File: config.mk
export PLATFORM = asap7
export DESIGN_NAME = gpr_operand_fetch
export DESIGN_NICKNAME = d
export VERILOG_FILES = /design/src/rtl/gpr_operand_fetch_pkg.sv /design/src/rtl/gpr_operand_fetch_opnd_slot.sv /design/src/rtl/gpr_operand_fetch.sv
export SDC_FILE = /design/constraint.sdc
export NUM_CORES = 1
export LEC_CHECK = 0
export ABC_AREA = 1
export BUFFER_PORTS_ARGS = -buffer_cell BUFx4_ASAP7_75t_R
export CAP_MARGIN = 20
export CELL_PAD_IN_SITES_DETAIL_PLACEMENT = 1
export CELL_PAD_IN_SITES_GLOBAL_PLACEMENT = 1
export CORE_ASPECT_RATIO = 1.75
export CORE_MARGIN = 0.75
export CORE_UTILIZATION = 43
export CORNER = TC
export CTS_CLUSTER_SIZE = 12
export DETAILED_ROUTE_END_ITERATION = 8
export HOLD_SLACK_MARGIN = 10.0
export PLACE_DENSITY = 0.82
export SYNTH_ARGS = -nofsm -noshare
export SYNTH_HDL_FRONTEND = slang
export SYNTH_SLANG_ARGS = --single-unit
File: constraint.sdc
# times in ps, capacitances in fF
create_clock -name clk -period 345 [get_ports clk]
set_input_delay 17.25 -clock clk [delete_from_list [all_inputs] [get_ports clk]]
set_output_delay 17.25 -clock clk [all_outputs]
set_load 10 [all_outputs]
File: src/rtl/gpr_operand_fetch_pkg.sv
// Shared parameters and types for the GPR operand fetch unit.
// Operand addresses are {thread id, register number}.
package rfPhoenixPkg;
    localparam int NTHREADS = 4;
    localparam int NREGS    = 64;
    localparam int TidMSB   = $clog2(NTHREADS) - 1;
    localparam int VALUE_W  = 32;

    typedef logic [VALUE_W-1:0] Value;
    typedef logic [5+TidMSB+1:0] gpr_addr_t;
    typedef logic [1:0] opnd_idx_t;

    typedef enum logic [1:0] {
        FETCH_IDLE,
        FETCH_ISSUE,
        FETCH_DRAIN,
        FETCH_OUT
    } fetch_state_t;

    // Lowest-numbered operand still waiting to be issued (a before b before c).
    function automatic opnd_idx_t first_opnd(input logic [2:0] pend);
        if (pend[0]) return 2'd0;
        if (pend[1]) return 2'd1;
        return 2'd2;
    endfunction
endpackage

File: src/rtl/gpr_operand_fetch_opnd_slot.sv
// One operand slot: latched address, captured value and bypass flag.
// Before capture the value register doubles as bypass storage.
module gpr_opnd_slot
    import rfPhoenixPkg::*;
(
    input  logic      clk,
    input  logic      rst,
    input  logic      load,
    input  gpr_addr_t load_addr,
    input  logic      inflight,
    input  logic      capture,
    input  Value      rf_o,
    input  logic      wb_wr,
    input  gpr_addr_t wb_wa,
    input  Value      wb_i,
    output gpr_addr_t addr,
    output Value      val
);
    gpr_addr_t addr_q, addr_d;
    Value      val_q, val_d;
    logic      byp_q, byp_d;
    logic      done_q, done_d;
    logic      hit;

    always_comb begin
        hit    = wb_wr && (wb_wa == addr_q);
        addr_d = addr_q;
        val_d  = val_q;
        byp_d  = byp_q;
        done_d = done_q;
        if (load) begin
            addr_d = load_addr;
            val_d  = '0;
            byp_d  = 1'b0;
            done_d = 1'b0;
        end else if (capture) begin
            // a write landing in the capture cycle is newer than anything stored
            val_d  = hit ? wb_i : (byp_q ? val_q : rf_o);
            byp_d  = 1'b0;
            done_d = 1'b1;
        end else if (hit && (inflight || done_q)) begin
            val_d  = wb_i;
            byp_d  = byp_q || inflight;
        end
    end

    always_ff @(posedge clk) begin
        if (rst) begin
            addr_q <= '0;
            val_q  <= '0;
            byp_q  <= 1'b0;
            done_q <= 1'b0;
        end else begin
            addr_q <= addr_d;
            val_q  <= val_d;
            byp_q  <= byp_d;
            done_q <= done_d;
        end
    end

    assign addr = addr_q;
    assign val  = val_q;
endmodule

File: src/rtl/gpr_operand_fetch.sv
// Fetches up to three operands for one thread from a two-cycle-latency
// register file, forwarding snooped write-backs into in-flight and held operands.
//
// state | meaning
// IDLE  | ready for a request
// ISSUE | one enabled operand address per cycle on rf_ra
// DRAIN | waiting for outstanding reads to return
// OUT   | operands valid, waiting for out_rdy
module gpr_operand_fetch
    import rfPhoenixPkg::*;
(
    input  logic              clk,
    input  logic              rst,
    input  logic              req_v,
    output logic              req_rdy,
    input  logic [TidMSB:0]   req_tid,
    input  logic [5:0]        req_ra,
    input  logic [5:0]        req_rb,
    input  logic [5:0]        req_rc,
    input  logic [2:0]        req_mask,
    output gpr_addr_t         rf_ra,
    input  Value              rf_o,
    input  logic              wb_wr,
    input  gpr_addr_t         wb_wa,
    input  Value              wb_i,
    output logic              out_v,
    input  logic              out_rdy,
    output logic [TidMSB:0]   out_tid,
    output Value              out_a,
    output Value              out_b,
    output Value              out_c
);
    fetch_state_t    state_q, state_d;
    logic [TidMSB:0] tid_q, tid_d;
    logic [2:0]      pend_q, pend_d;
    logic            p1_v_q, p1_v_d, p2_v_q, p2_v_d;
    opnd_idx_t       p1_idx_q, p1_idx_d, p2_idx_q, p2_idx_d;
    opnd_idx_t       sel;
    logic            load;
    logic [2:0]      inflight, capture;
    gpr_addr_t       load_addr [3];
    gpr_addr_t       slot_addr [3];
    Value            slot_val  [3];

    assign load_addr[0] = {req_tid, req_ra};
    assign load_addr[1] = {req_tid, req_rb};
    assign load_addr[2] = {req_tid, req_rc};

    for (genvar i = 0; i < 3; i++) begin : g_slot
        // p1 marks a read issued last cycle, p2 one whose data is on rf_o now
        assign inflight[i] = p1_v_q && (p1_idx_q == opnd_idx_t'(i));
        assign capture[i]  = p2_v_q && (p2_idx_q == opnd_idx_t'(i));

        gpr_opnd_slot u_slot (
            .clk       (clk),
            .rst       (rst),
            .load      (load),
            .load_addr (load_addr[i]),
            .inflight  (inflight[i]),
            .capture   (capture[i]),
            .rf_o      (rf_o),
            .wb_wr     (wb_wr),
            .wb_wa     (wb_wa),
            .wb_i      (wb_i),
            .addr      (slot_addr[i]),
            .val       (slot_val[i])
        );
    end

    always_comb begin
        state_d  = state_q;
        tid_d    = tid_q;
        pend_d   = pend_q;
        sel      = first_opnd(pend_q);
        p1_v_d   = 1'b0;
        p1_idx_d = sel;
        p2_v_d   = p1_v_q;
        p2_idx_d = p1_idx_q;
        load     = 1'b0;
        req_rdy  = 1'b0;
        out_v    = 1'b0;
        rf_ra    = '0;
        case (state_q)
            FETCH_IDLE: begin
                req_rdy = 1'b1;
                if (req_v) begin
                    load    = 1'b1;
                    tid_d   = req_tid;
                    pend_d  = req_mask;
                    state_d = (req_mask != 3'b000) ? FETCH_ISSUE : FETCH_OUT;
                end
            end
            FETCH_ISSUE: begin
                case (sel)
                    2'd0:    rf_ra = slot_addr[0];
                    2'd1:    rf_ra = slot_addr[1];
                    default: rf_ra = slot_addr[2];
                endcase
                p1_v_d = 1'b1;
                pend_d = pend_q & ~(3'b001 << sel);
                if (pend_d == 3'b000) state_d = FETCH_DRAIN;
            end
            FETCH_DRAIN: begin
                if (p2_v_q && !p1_v_q) state_d = FETCH_OUT;
            end
            FETCH_OUT: begin
                out_v = 1'b1;
                if (out_rdy) state_d = FETCH_IDLE;
            end
            default: state_d = FETCH_IDLE;
        endcase
    end

    always_ff @(posedge clk) begin
        if (rst) begin
            state_q  <= FETCH_IDLE;
            tid_q    <= '0;
            pend_q   <= '0;
            p1_v_q   <= 1'b0;
            p1_idx_q <= '0;
            p2_v_q   <= 1'b0;
            p2_idx_q <= '0;
        end else begin
            state_q  <= state_d;
            tid_q    <= tid_d;
            pend_q   <= pend_d;
            p1_v_q   <= p1_v_d;
            p1_idx_q <= p1_idx_d;
            p2_v_q   <= p2_v_d;
            p2_idx_q <= p2_idx_d;
        end
    end

    assign out_tid = tid_q;
    assign out_a   = slot_val[0];
    assign out_b   = slot_val[1];
    assign out_c   = slot_val[2];
endmodule

==> flow_metrics.env, run 1 <==
export IMPL_outcome="finished clean"
export IMPL_dieHeight_um=24.0
export IMPL_start_kind="flip-flop"
export IMPL_ioPinCount=208
export IMPL_multiInputGateArea_um2=71.7
export IMPL_finalCoreUtilization_pct=60.8
export IMPL_start_util_pct=43.4
export IMPL_drtIter0Drc=123
export IMPL_synth_avg_cell_area_um2=0.117
export IMPL_worstPathMaxFanout=13
export IMPL_hold_viol=0
export IMPL_relSlewSlack_pct=38.7
export IMPL_grt_max_degree=40
export IMPL_clk_latency_ps=79
export IMPL_min_period_over_period_pct=97.0
export IMPL_cts_max_level=4
export IMPL_diodes=0
export IMPL_mostFrequentLayoutCell="BUFx2"
export IMPL_die_area_um2=346
export IMPL_power_density_nw_per_um2=10600
export IMPL_synthesis_area_um2=125
export IMPL_timing_final_ws_setup_ps=10.2
export IMPL_cp_data_arrival_time_ps=399
export IMPL_fin_area_um2=175
export IMPL_p_total_mw=1.85
export IMPL_cts_buffers=17
export IMPL_fin_setup_tns_ps=0
export IMPL_crit_required_ps=409
export IMPL_leakage_nw=174
export IMPL_seqCellArea_um2=38.8
export IMPL_final_antenna_net_count=0
export IMPL_fp_dieW_um=14.4
export IMPL_nNetsFinal=1591
export IMPL_synth_cells=1070
export IMPL_yosysWarnings=1
export IMPL_portBuffers=207
export IMPL_vias=10600
export IMPL_seq_area_frac_synth_pct=31.0
export IMPL_nFillCells=2237
export IMPL_area_delta_synth_final_pct=40.1
export IMPL_synth_ff_type="DFFHQNx1"
export IMPL_grt_pass1_wl_um=5940
export IMPL_clock_skew_ps=5.71
export IMPL_path_class="flip-flop to flip-flop"
export IMPL_totalWireLength_um=3790
export IMPL_final_cell_mix="BUFx2 (237), INVx1 (207), BUFx4 (207)"
export IMPL_clk_pin_slew_ps=13
export IMPL_core_um2=288
export IMPL_finalMaxSlewViolations=0
export IMPL_worstMarginPinSlew_ps=196
export IMPL_drv_cap=0
export IMPL_cts_tree="built"
export IMPL_whs_ps=13.2
export IMPL_hold_class="input port to flip-flop"
export IMPL_stdcell_count=1670
export IMPL_period_needed_ps=335
export IMPL_max_freq_mhz=2990
export IMPL_root_buffer="BUFx8"
export IMPL_setup_violations=0
export IMPL_rows=83
export IMPL_yosysUniqueCellTypes=28
export IMPL_dp_slack_ps=31.0
export IMPL_drt_pass1_iter_count=4
export IMPL_vias_per_cell=6.37
export IMPL_gp_congestion=0.551
export IMPL_placedCellCount=1401
export IMPL_grt_use_total_pct=13.7
export IMPL_grt_pass1_vias=11300
export IMPL_ir_worst_vdd_mv=4.97
export IMPL_placed_area_um2=149
export IMPL_cts_sinks=133
export IMPL_hpwl_um=2390
export IMPL_drc=0
export IMPL_drive_above_1_share_pct=39.4
export IMPL_rsz0062_at_grt="false"
export IMPL_synth_nets=1170
export IMPL_wl_per_cell_um=2.27
export IMPL_cts_setup_buffers=0
export IMPL_async_flop_share_pct=0
export IMPL_globalRouteOverflowTotal=0
export IMPL_synth_seq_cells=133
export IMPL_cp_end_kind="flip-flop"
export IMPL_max_clock_path_buffers=2
[cell families (layout without fill, tap and decap cells)]
| logic type | Yosys count | count (layout) | synth area share (%) |
|---|---|---|---|
| AND/OR/NAND/NOR | 349 | 349 | 29.1 |
| AO/OA/AOI/OAI | 289 | 289 | 25.6 |
| buffers and inverters | 278 | 712 | 11.6 |
| flip-flops | 133 | 133 | 31.0 |
| XOR/XNOR | 21 | 21 | 2.71 |
[where the power goes]
| group | internal (mW) | switching, mW |
|---|---|---|
| registers | 0.519 | 0.0346 |
| clock network | 0.535 | 0.228 |
| logic | 0.230 | 0.305 |
[registers in the layout (all words and copies together) (netlist names)]
register,count
state_q,2
p1_v_q,1
g_slot.u_slot.done_q,3
out_tid,2
pend_q,3
p2_idx_q,2
p1_idx_q,2
g_slot.u_slot.addr,18
g_slot.u_slot.byp_q,3
p2_v_q,1
g_slot.u_slot.val,96
[synthesized netlist by cell type, types with 2 or more instances]
master | instances | area [um^2]
INVx1 | 207 | 9.05
NOR2x1 | 196 | 17.1
DFFHQNx1 | 133 | 38.8
AOI21x1 | 116 | 13.5
OAI21x1 | 72 | 8.40
NOR3x1 | 67 | 10.7
BUFx2 | 56 | 4.08
OA21x2 | 55 | 5.61
NAND2x1 | 46 | 4.02
AO21x1 | 37 | 3.24
AND3x1 | 20 | 1.75
XNOR2x2 | 10 | 1.60
XOR2x2 | 10 | 1.60
BUFx3 | 8 | 0.700
AO22x1 | 7 | 0.919
NAND3x1 | 6 | 0.962
OR3x1 | 5 | 0.437
NAND2x2 | 4 | 0.583
AND2x2 | 3 | 0.262
INVx2 | 3 | 0.175
BUFx6f | 2 | 0.292
[worst paths after layout]
| check | to | slack (ps) | cells after the start | from |
|---|---|---|---|---|
| max | g_slot[0].u_slot.val[2] | 10 | 10 | out_tid[0] |
| min | g_slot[1].u_slot.val[4] | 13 | 6 | wb_i[4] |
| max reg2reg | g_slot[0].u_slot.val[2] | 10 | 10 | out_tid[0] |
| min reg2reg | p2_idx_q[1] | 53 | 1 | p1_idx_q[1] |
[cell type report]
class	instances	area share [%]
inverter	211	5.32
multi-input combinational	659	41.0
timing repair buffer	469	23.7
sequential	133	22.2
clock inverter	4	0.183
tap	166	2.77
clock buffer	28	4.88
[what timing repair did]
action                                  in CTS  in global routing
endpoints found under the hold margin      124                  0
endpoints found under the setup margin       0                 31
gates resized for setup                      0                  5
hold buffers                               237                  0
[worst max-delay path, cell delays in order (launching register included)]
cell and delay (ps):
DFFHQNx1 64, XOR2x2 39, NAND2x2 19, NOR2x2 18, NAND3x2 22, AOI21x1 21
INVx3 28, BUFx6f 31, NOR2x1 23, AOI21x1 18, BUFx2 22
[layer usage]
layer	routed length (um)	GRT usage (%)
M4	265	3.57
M3	2220	34.0
M5	147	4.52
M7	0	0
M2	1160	23.4
M6	0	0
No activity file was read; power rests on OpenSTA's default activity.
==> inputs of run 2 (changes only) <==
--- a/config.mk
+++ b/config.mk
@@ -5,14 +5,13 @@
 export SDC_FILE = /design/constraint.sdc
 export NUM_CORES = 1
 export LEC_CHECK = 0
-export ABC_AREA = 1
 export BUFFER_PORTS_ARGS = -buffer_cell BUFx4_ASAP7_75t_R
 export CAP_MARGIN = 20
 export CELL_PAD_IN_SITES_DETAIL_PLACEMENT = 1
 export CELL_PAD_IN_SITES_GLOBAL_PLACEMENT = 1
 export CORE_ASPECT_RATIO = 1.75
 export CORE_MARGIN = 0.75
-export CORE_UTILIZATION = 43
+export CORE_UTILIZATION = 44
 export CORNER = TC
 export CTS_CLUSTER_SIZE = 12
 export DETAILED_ROUTE_END_ITERATION = 8
==> flow_metrics.env, run 2 <==
export IMPL_ir_worst_vdd_mv=4.37
export IMPL_async_flop_share_pct=0
export IMPL_seq_area_frac_synth_pct=31.6
export IMPL_largest_register_ff_count=96
export IMPL_synth_nets=1033
export IMPL_reg2reg_slack_ps=6
export IMPL_leakage_nw=169
export IMPL_drc=0
export IMPL_period_needed_ps=339
export IMPL_synth_area_leaders="DFFHQNx1 (32%), AO21x1 (7.1%), OA211x2 (6.1%), OA221x2 (6.1%), AOI221x1 (5.3%)"
export IMPL_finalCoreUtilization_pct=59.4
export IMPL_die_area_um2=333
export IMPL_clock_skew_ps=6.03
export IMPL_yosysUniqueCellTypes=38
export IMPL_yosys_area_top_type_share_pct=31.6
export IMPL_nNetsFinal=1368
export IMPL_grt_max_degree=69
export IMPL_fp_dieW_um=14.1
export IMPL_hold_class="input port to flip-flop"
export IMPL_rows=81
export IMPL_cts_sinks=133
export IMPL_portBuffers=207
export IMPL_grt_pass1_wl_um=6010
export IMPL_diodes=0
export IMPL_fin_setup_tns_ps=0
export IMPL_placedCellCount=1238
export IMPL_synth_area_leader_cell="DFFHQNx1"
export IMPL_drive_above_1_share_pct=51.4
export IMPL_vias=10900
export IMPL_globalRouteOverflowTotal=0
export IMPL_cp_end_kind="flip-flop"
export IMPL_whs_ps=13.6
export IMPL_cp_data_arrival_time_ps=409
export IMPL_setup_violations=0
export IMPL_power_density_nw_per_um2=10800
export IMPL_path_class="flip-flop to flip-flop"
export IMPL_cts_tree="built"
export IMPL_multiInputGateArea_um2=70.4
export IMPL_relSlewSlack_pct=48.2
export IMPL_start_kind="flip-flop"
export IMPL_seqCellArea_um2=38.8
export IMPL_final_antenna_net_count=0
export IMPL_cts_setup_buffers=0
export IMPL_area_delta_synth_final_pct=33.2
export IMPL_max_freq_mhz=2950
export IMPL_gp_congestion=0.575
export IMPL_synth_seq_cells=133
export IMPL_synthTopCellsByCount="DFFHQNx1 (133), INVx1 (113), AO21x1 (100), BUFx2 (81), OA211x2 (64)"
export IMPL_max_clock_path_buffers=2
export IMPL_dieHeight_um=23.6
export IMPL_synth_most_common_cell="DFFHQNx1"
export IMPL_core_um2=275
export IMPL_totalWireLength_um=4010
export IMPL_ioPinCount=208
export IMPL_outcome="finished clean"
export IMPL_stdcell_count=1440
export IMPL_drt_pass1_iter_count=4
export IMPL_synth_cells=933
export IMPL_start_util_pct=44.6
export IMPL_nFillCells=2010
export IMPL_mostFrequentLayoutCell="BUFx4"
export IMPL_cts_buffers=17
export IMPL_cts_max_level=4
export IMPL_final_cell_mix="BUFx4 (208), BUFx2 (177), DFFHQNx1 (132)"
export IMPL_synth_avg_cell_area_um2=0.132
export IMPL_vias_per_cell=7.57
export IMPL_drv_cap=0
export IMPL_synthesis_area_um2=123
export IMPL_clk_pin_slew_ps=13
export IMPL_drtIter0Drc=152
export IMPL_worstMarginPinSlew_ps=166
export IMPL_clk_latency_ps=79
export IMPL_wl_per_cell_um=2.79
export IMPL_rsz0062_at_grt="false"
export IMPL_synth_ff_type="DFFHQNx1"
export IMPL_root_buffer="BUFx8"
export IMPL_worstPathMaxFanout=32
export IMPL_grt_pass1_vias=10600
export IMPL_grt_use_total_pct=14.8
export IMPL_finalMaxSlewViolations=0
export IMPL_crit_required_ps=415
export IMPL_hold_viol=0
export IMPL_yosysWarnings=1
export IMPL_min_period_over_period_pct=98.2
export IMPL_hpwl_um=2590
## run 2: kinds of logic after synthesis
| family | after synthesis | synth area share [%] |
|---|---|---|
| AOI/OAI and AO/OA | 351 | 38.2 |
| xor gates and xnor gates | 24 | 3.21 |
| and+or+nand+nor | 209 | 15.9 |
| buffers and inverters | 216 | 11.1 |
| DFF | 133 | 31.6 |
## run 2: worst max-delay path, cell delays in order, from the launching register on
cell	delay (ps)
DFFHQNx1	64
XOR2x2	42
AND4x1	40
AND4x1	41
BUFx4	54
OA22x2	40
AOI221x1	15
BUFx2	26
## run 2: area by class of cell
type / count / area share (%)
clock inverter: 2 / 0.0892
inverter: 113 / 3.03
sequential: 133 / 23.7
tap: 162 / 2.89
timing repair buffer: 419 / 23.2
multi-input combinational: 584 / 43.1
clock buffer: 27 / 4.01
## run 2: through the flow
step | setup WS [ps] | total power [mW] | instance area (um^2)
2_1_floorplan | 61.1 | 0.998 | 123
3_3_place_gp | 38.1 | 1.11 | 144
3_5_place_dp | 36.3 | 1.12 | 144
4_1_cts | 9.14 | 1.76 | 163
5_1_grt | 3.86 | 1.81 | 163
6_report | 6.32 | 1.77 | 163
## run 2: final timing paths
check	start	end	cells after the start
worst max-delay path	g_slot[0].u_slot.addr[0]	g_slot[0].u_slot.val[8]	7
worst min-delay path	rf_o[13]	g_slot[0].u_slot.val[13]	5
worst max register to register	g_slot[0].u_slot.addr[0]	g_slot[0].u_slot.val[8]	7
worst min register to register	g_slot[1].u_slot.done_q	g_slot[1].u_slot.done_q	1
## run 2: power breakdown
group	switching, mW	internal [mW]	total, mW
Combinational	0.333	0.257	0.590
Clock	0.208	0.391	0.600
Sequential	0.0500	0.533	0.583
Total	0.591	1.18	1.77
## run 2: what timing repair did
action                                 in CTS  in global routing
gates resized for setup                     0                  3
endpoints found under the hold margin      91                  1
setup endpoints to repair                   0                 16
hold buffers                              172                  1
## run 2: metal layers
layer	share of wire, %	routed length (um)	track usage [%]	vias up
M4	8.1	325	4.12	154
M7	0	0	0	-
M1	-	-	-	4049
M6	0	0	0	0
M3	58	2310	35.7	689
M5	4.0	160	4.82	2
M2	30	1210	26.0	6002
==> inputs of run 3 (changes only) <==
--- a/config.mk
+++ b/config.mk
@@ -15,6 +15,7 @@
 export CORNER = TC
 export CTS_CLUSTER_SIZE = 12
 export DETAILED_ROUTE_END_ITERATION = 8
+export GPL_TIMING_DRIVEN = 0
 export HOLD_SLACK_MARGIN = 10.0
 export PLACE_DENSITY = 0.82
 export SYNTH_ARGS = -nofsm -noshare
==> flow_metrics.env, run 3 (synthesis gave the netlist of run 2 again) <==
export IMPL_start_util_pct=44.6
export IMPL_stdcell_count=1516
export IMPL_totalWireLength_um=4200
export IMPL_p_total_mw=1.91
export IMPL_cpMaxStageDelayCell="DFFHQNx2"
export IMPL_largest_register_ff_count=96
export IMPL_grt_pass1_wl_um=6190
export IMPL_diodes=0
export IMPL_cp_end_kind="flip-flop"
export IMPL_die_area_um2=333
export IMPL_cp_top_family="simple AND/OR/NAND/NOR gates"
export IMPL_drtIter0Drc=131
export IMPL_hpwl_um=2990
export IMPL_path_class="flip-flop to flip-flop"
export IMPL_start_kind="flip-flop"
export IMPL_grt_pass1_vias=11000
export IMPL_worstPathMaxFanout=10
export IMPL_drive_above_1_share_pct=54.1
export IMPL_area_delta_synth_final_pct=38.6
export IMPL_hold_class="input port to flip-flop"
export IMPL_dieHeight_um=23.6
export IMPL_relSlewSlack_pct=70.9
export IMPL_drt_pass1_iter_count=3
export IMPL_dp_slack_ps=-1.57
export IMPL_finalMaxSlewViolations=0
export IMPL_vias=11400
export IMPL_cts_buffers=17
export IMPL_drc=0
export IMPL_hold_viol=0
export IMPL_worstMarginPinSlew_ps=93.0
export IMPL_globalRouteOverflowTotal=0
export IMPL_power_density_nw_per_um2=11200
export IMPL_final_cell_mix="BUFx2 (259), BUFx4 (205), DFFHQNx1 (132)"
export IMPL_period_needed_ps=340
export IMPL_mostFrequentLayoutCell="BUFx2"
export IMPL_min_period_over_period_pct=98.7
export IMPL_rows=81
export IMPL_fp_dieW_um=14.1
export IMPL_clock_skew_ps=6.82
export IMPL_clk_pin_slew_ps=13
export IMPL_vias_per_cell=7.50
export IMPL_timing_final_ws_setup_ps=4.54
export IMPL_wl_per_cell_um=2.77
export IMPL_max_clock_path_buffers=2
export IMPL_gp_congestion=0.600
export IMPL_setup_violations=0
export IMPL_ir_worst_vdd_mv=5.28
export IMPL_clk_latency_ps=80
export IMPL_crit_buf_inv=1
export IMPL_leakage_nw=179
export IMPL_cts_sinks=133
export IMPL_ioPinCount=208
export IMPL_drv_cap=0
export IMPL_grt_use_total_pct=15.3
export IMPL_placedCellCount=1300
export IMPL_portBuffers=205
export IMPL_whs_ps=13.1
export IMPL_grt_max_degree=17
export IMPL_path_cells="XOR2x2, AND5x1, NAND2x1, AOI21x1, BUFx3, OA211x2"
export IMPL_outcome="finished clean"
export IMPL_crit_required_ps=410
export IMPL_root_buffer="BUFx8"
export IMPL_cts_max_level=4
export IMPL_max_stage_delay_ps=72
export IMPL_cp_data_arrival_time_ps=405
export IMPL_nNetsFinal=1441
export IMPL_core_um2=275
export IMPL_cts_tree="built"
export IMPL_final_antenna_net_count=0
export IMPL_max_freq_mhz=2940
[run 3: cell types whose count changed in the layout (fill, tap and decap cells not counted), sizes merged]
cell	previous run	this run
BUF	446	518
INV	115	119
[run 3: timing repair]
action	CTS	global route
hold endpoints to repair	91	3
endpoints found under the setup margin	16	66
gates resized for setup	2	5
setup buffers	0	3
hold buffers	178	3
pin swaps	0	2
[run 3: area by class of cell]
class                   count  area (um^2)
fillers                  2065          105
multi-input cells         584         70.4
flip-flops and latches    133         38.8
repair buffers            389         34.4
plain buffers             103         8.69
clock buffers              26         7.67
inverters                 113         4.96
well taps                 162         4.72
clock inverters             6        0.496
[run 3: power breakdown]
group | switching (mW) | total (mW) | internal, mW
clock | 0.227 | 0.707 | 0.480
sequential | 0.0428 | 0.575 | 0.532
combinational | 0.353 | 0.625 | 0.272
[run 3: final timing paths]
path	startpoint	to	slack, ps	cells past startpoint
min	rf_o[26]	g_slot[0].u_slot.val[26]	13	5
min reg2reg	g_slot[1].u_slot.done_q	g_slot[1].u_slot.done_q	54	1
max	g_slot[1].u_slot.addr[3]	g_slot[1].u_slot.val[27]	5	6
max reg2reg	g_slot[1].u_slot.addr[3]	g_slot[1].u_slot.val[27]	5	6
[run 3: stage by stage]
step                      util, %  area, um^2  setup TNS [ps]
after floorplan                 -         123               0
after global placement       53.9         148           -2.62
after detailed placement     53.9         148           -6.47
after CTS                    61.6         170               0
after global routing         61.8         170          -0.294
final                        61.8         170               0
[run 3: layer usage]
layer / wire length, um / GRT usage, %
M6: 0 / 0
M4: 360 / 4.21
M7: 0 / 0
M3: 2400 / 37.4
M5: 164 / 4.60
M2: 1270 / 27.0
[run 3: worst reg2reg max path, delay by kind of cell (launching register included)]
family,cells,stage delay [ps]
XOR/XNOR,1,42
buffers and inverters,1,43
flip-flops,1,72
AO/OA/AOI/OAI,2,75
AND/OR/NAND/NOR,2,94
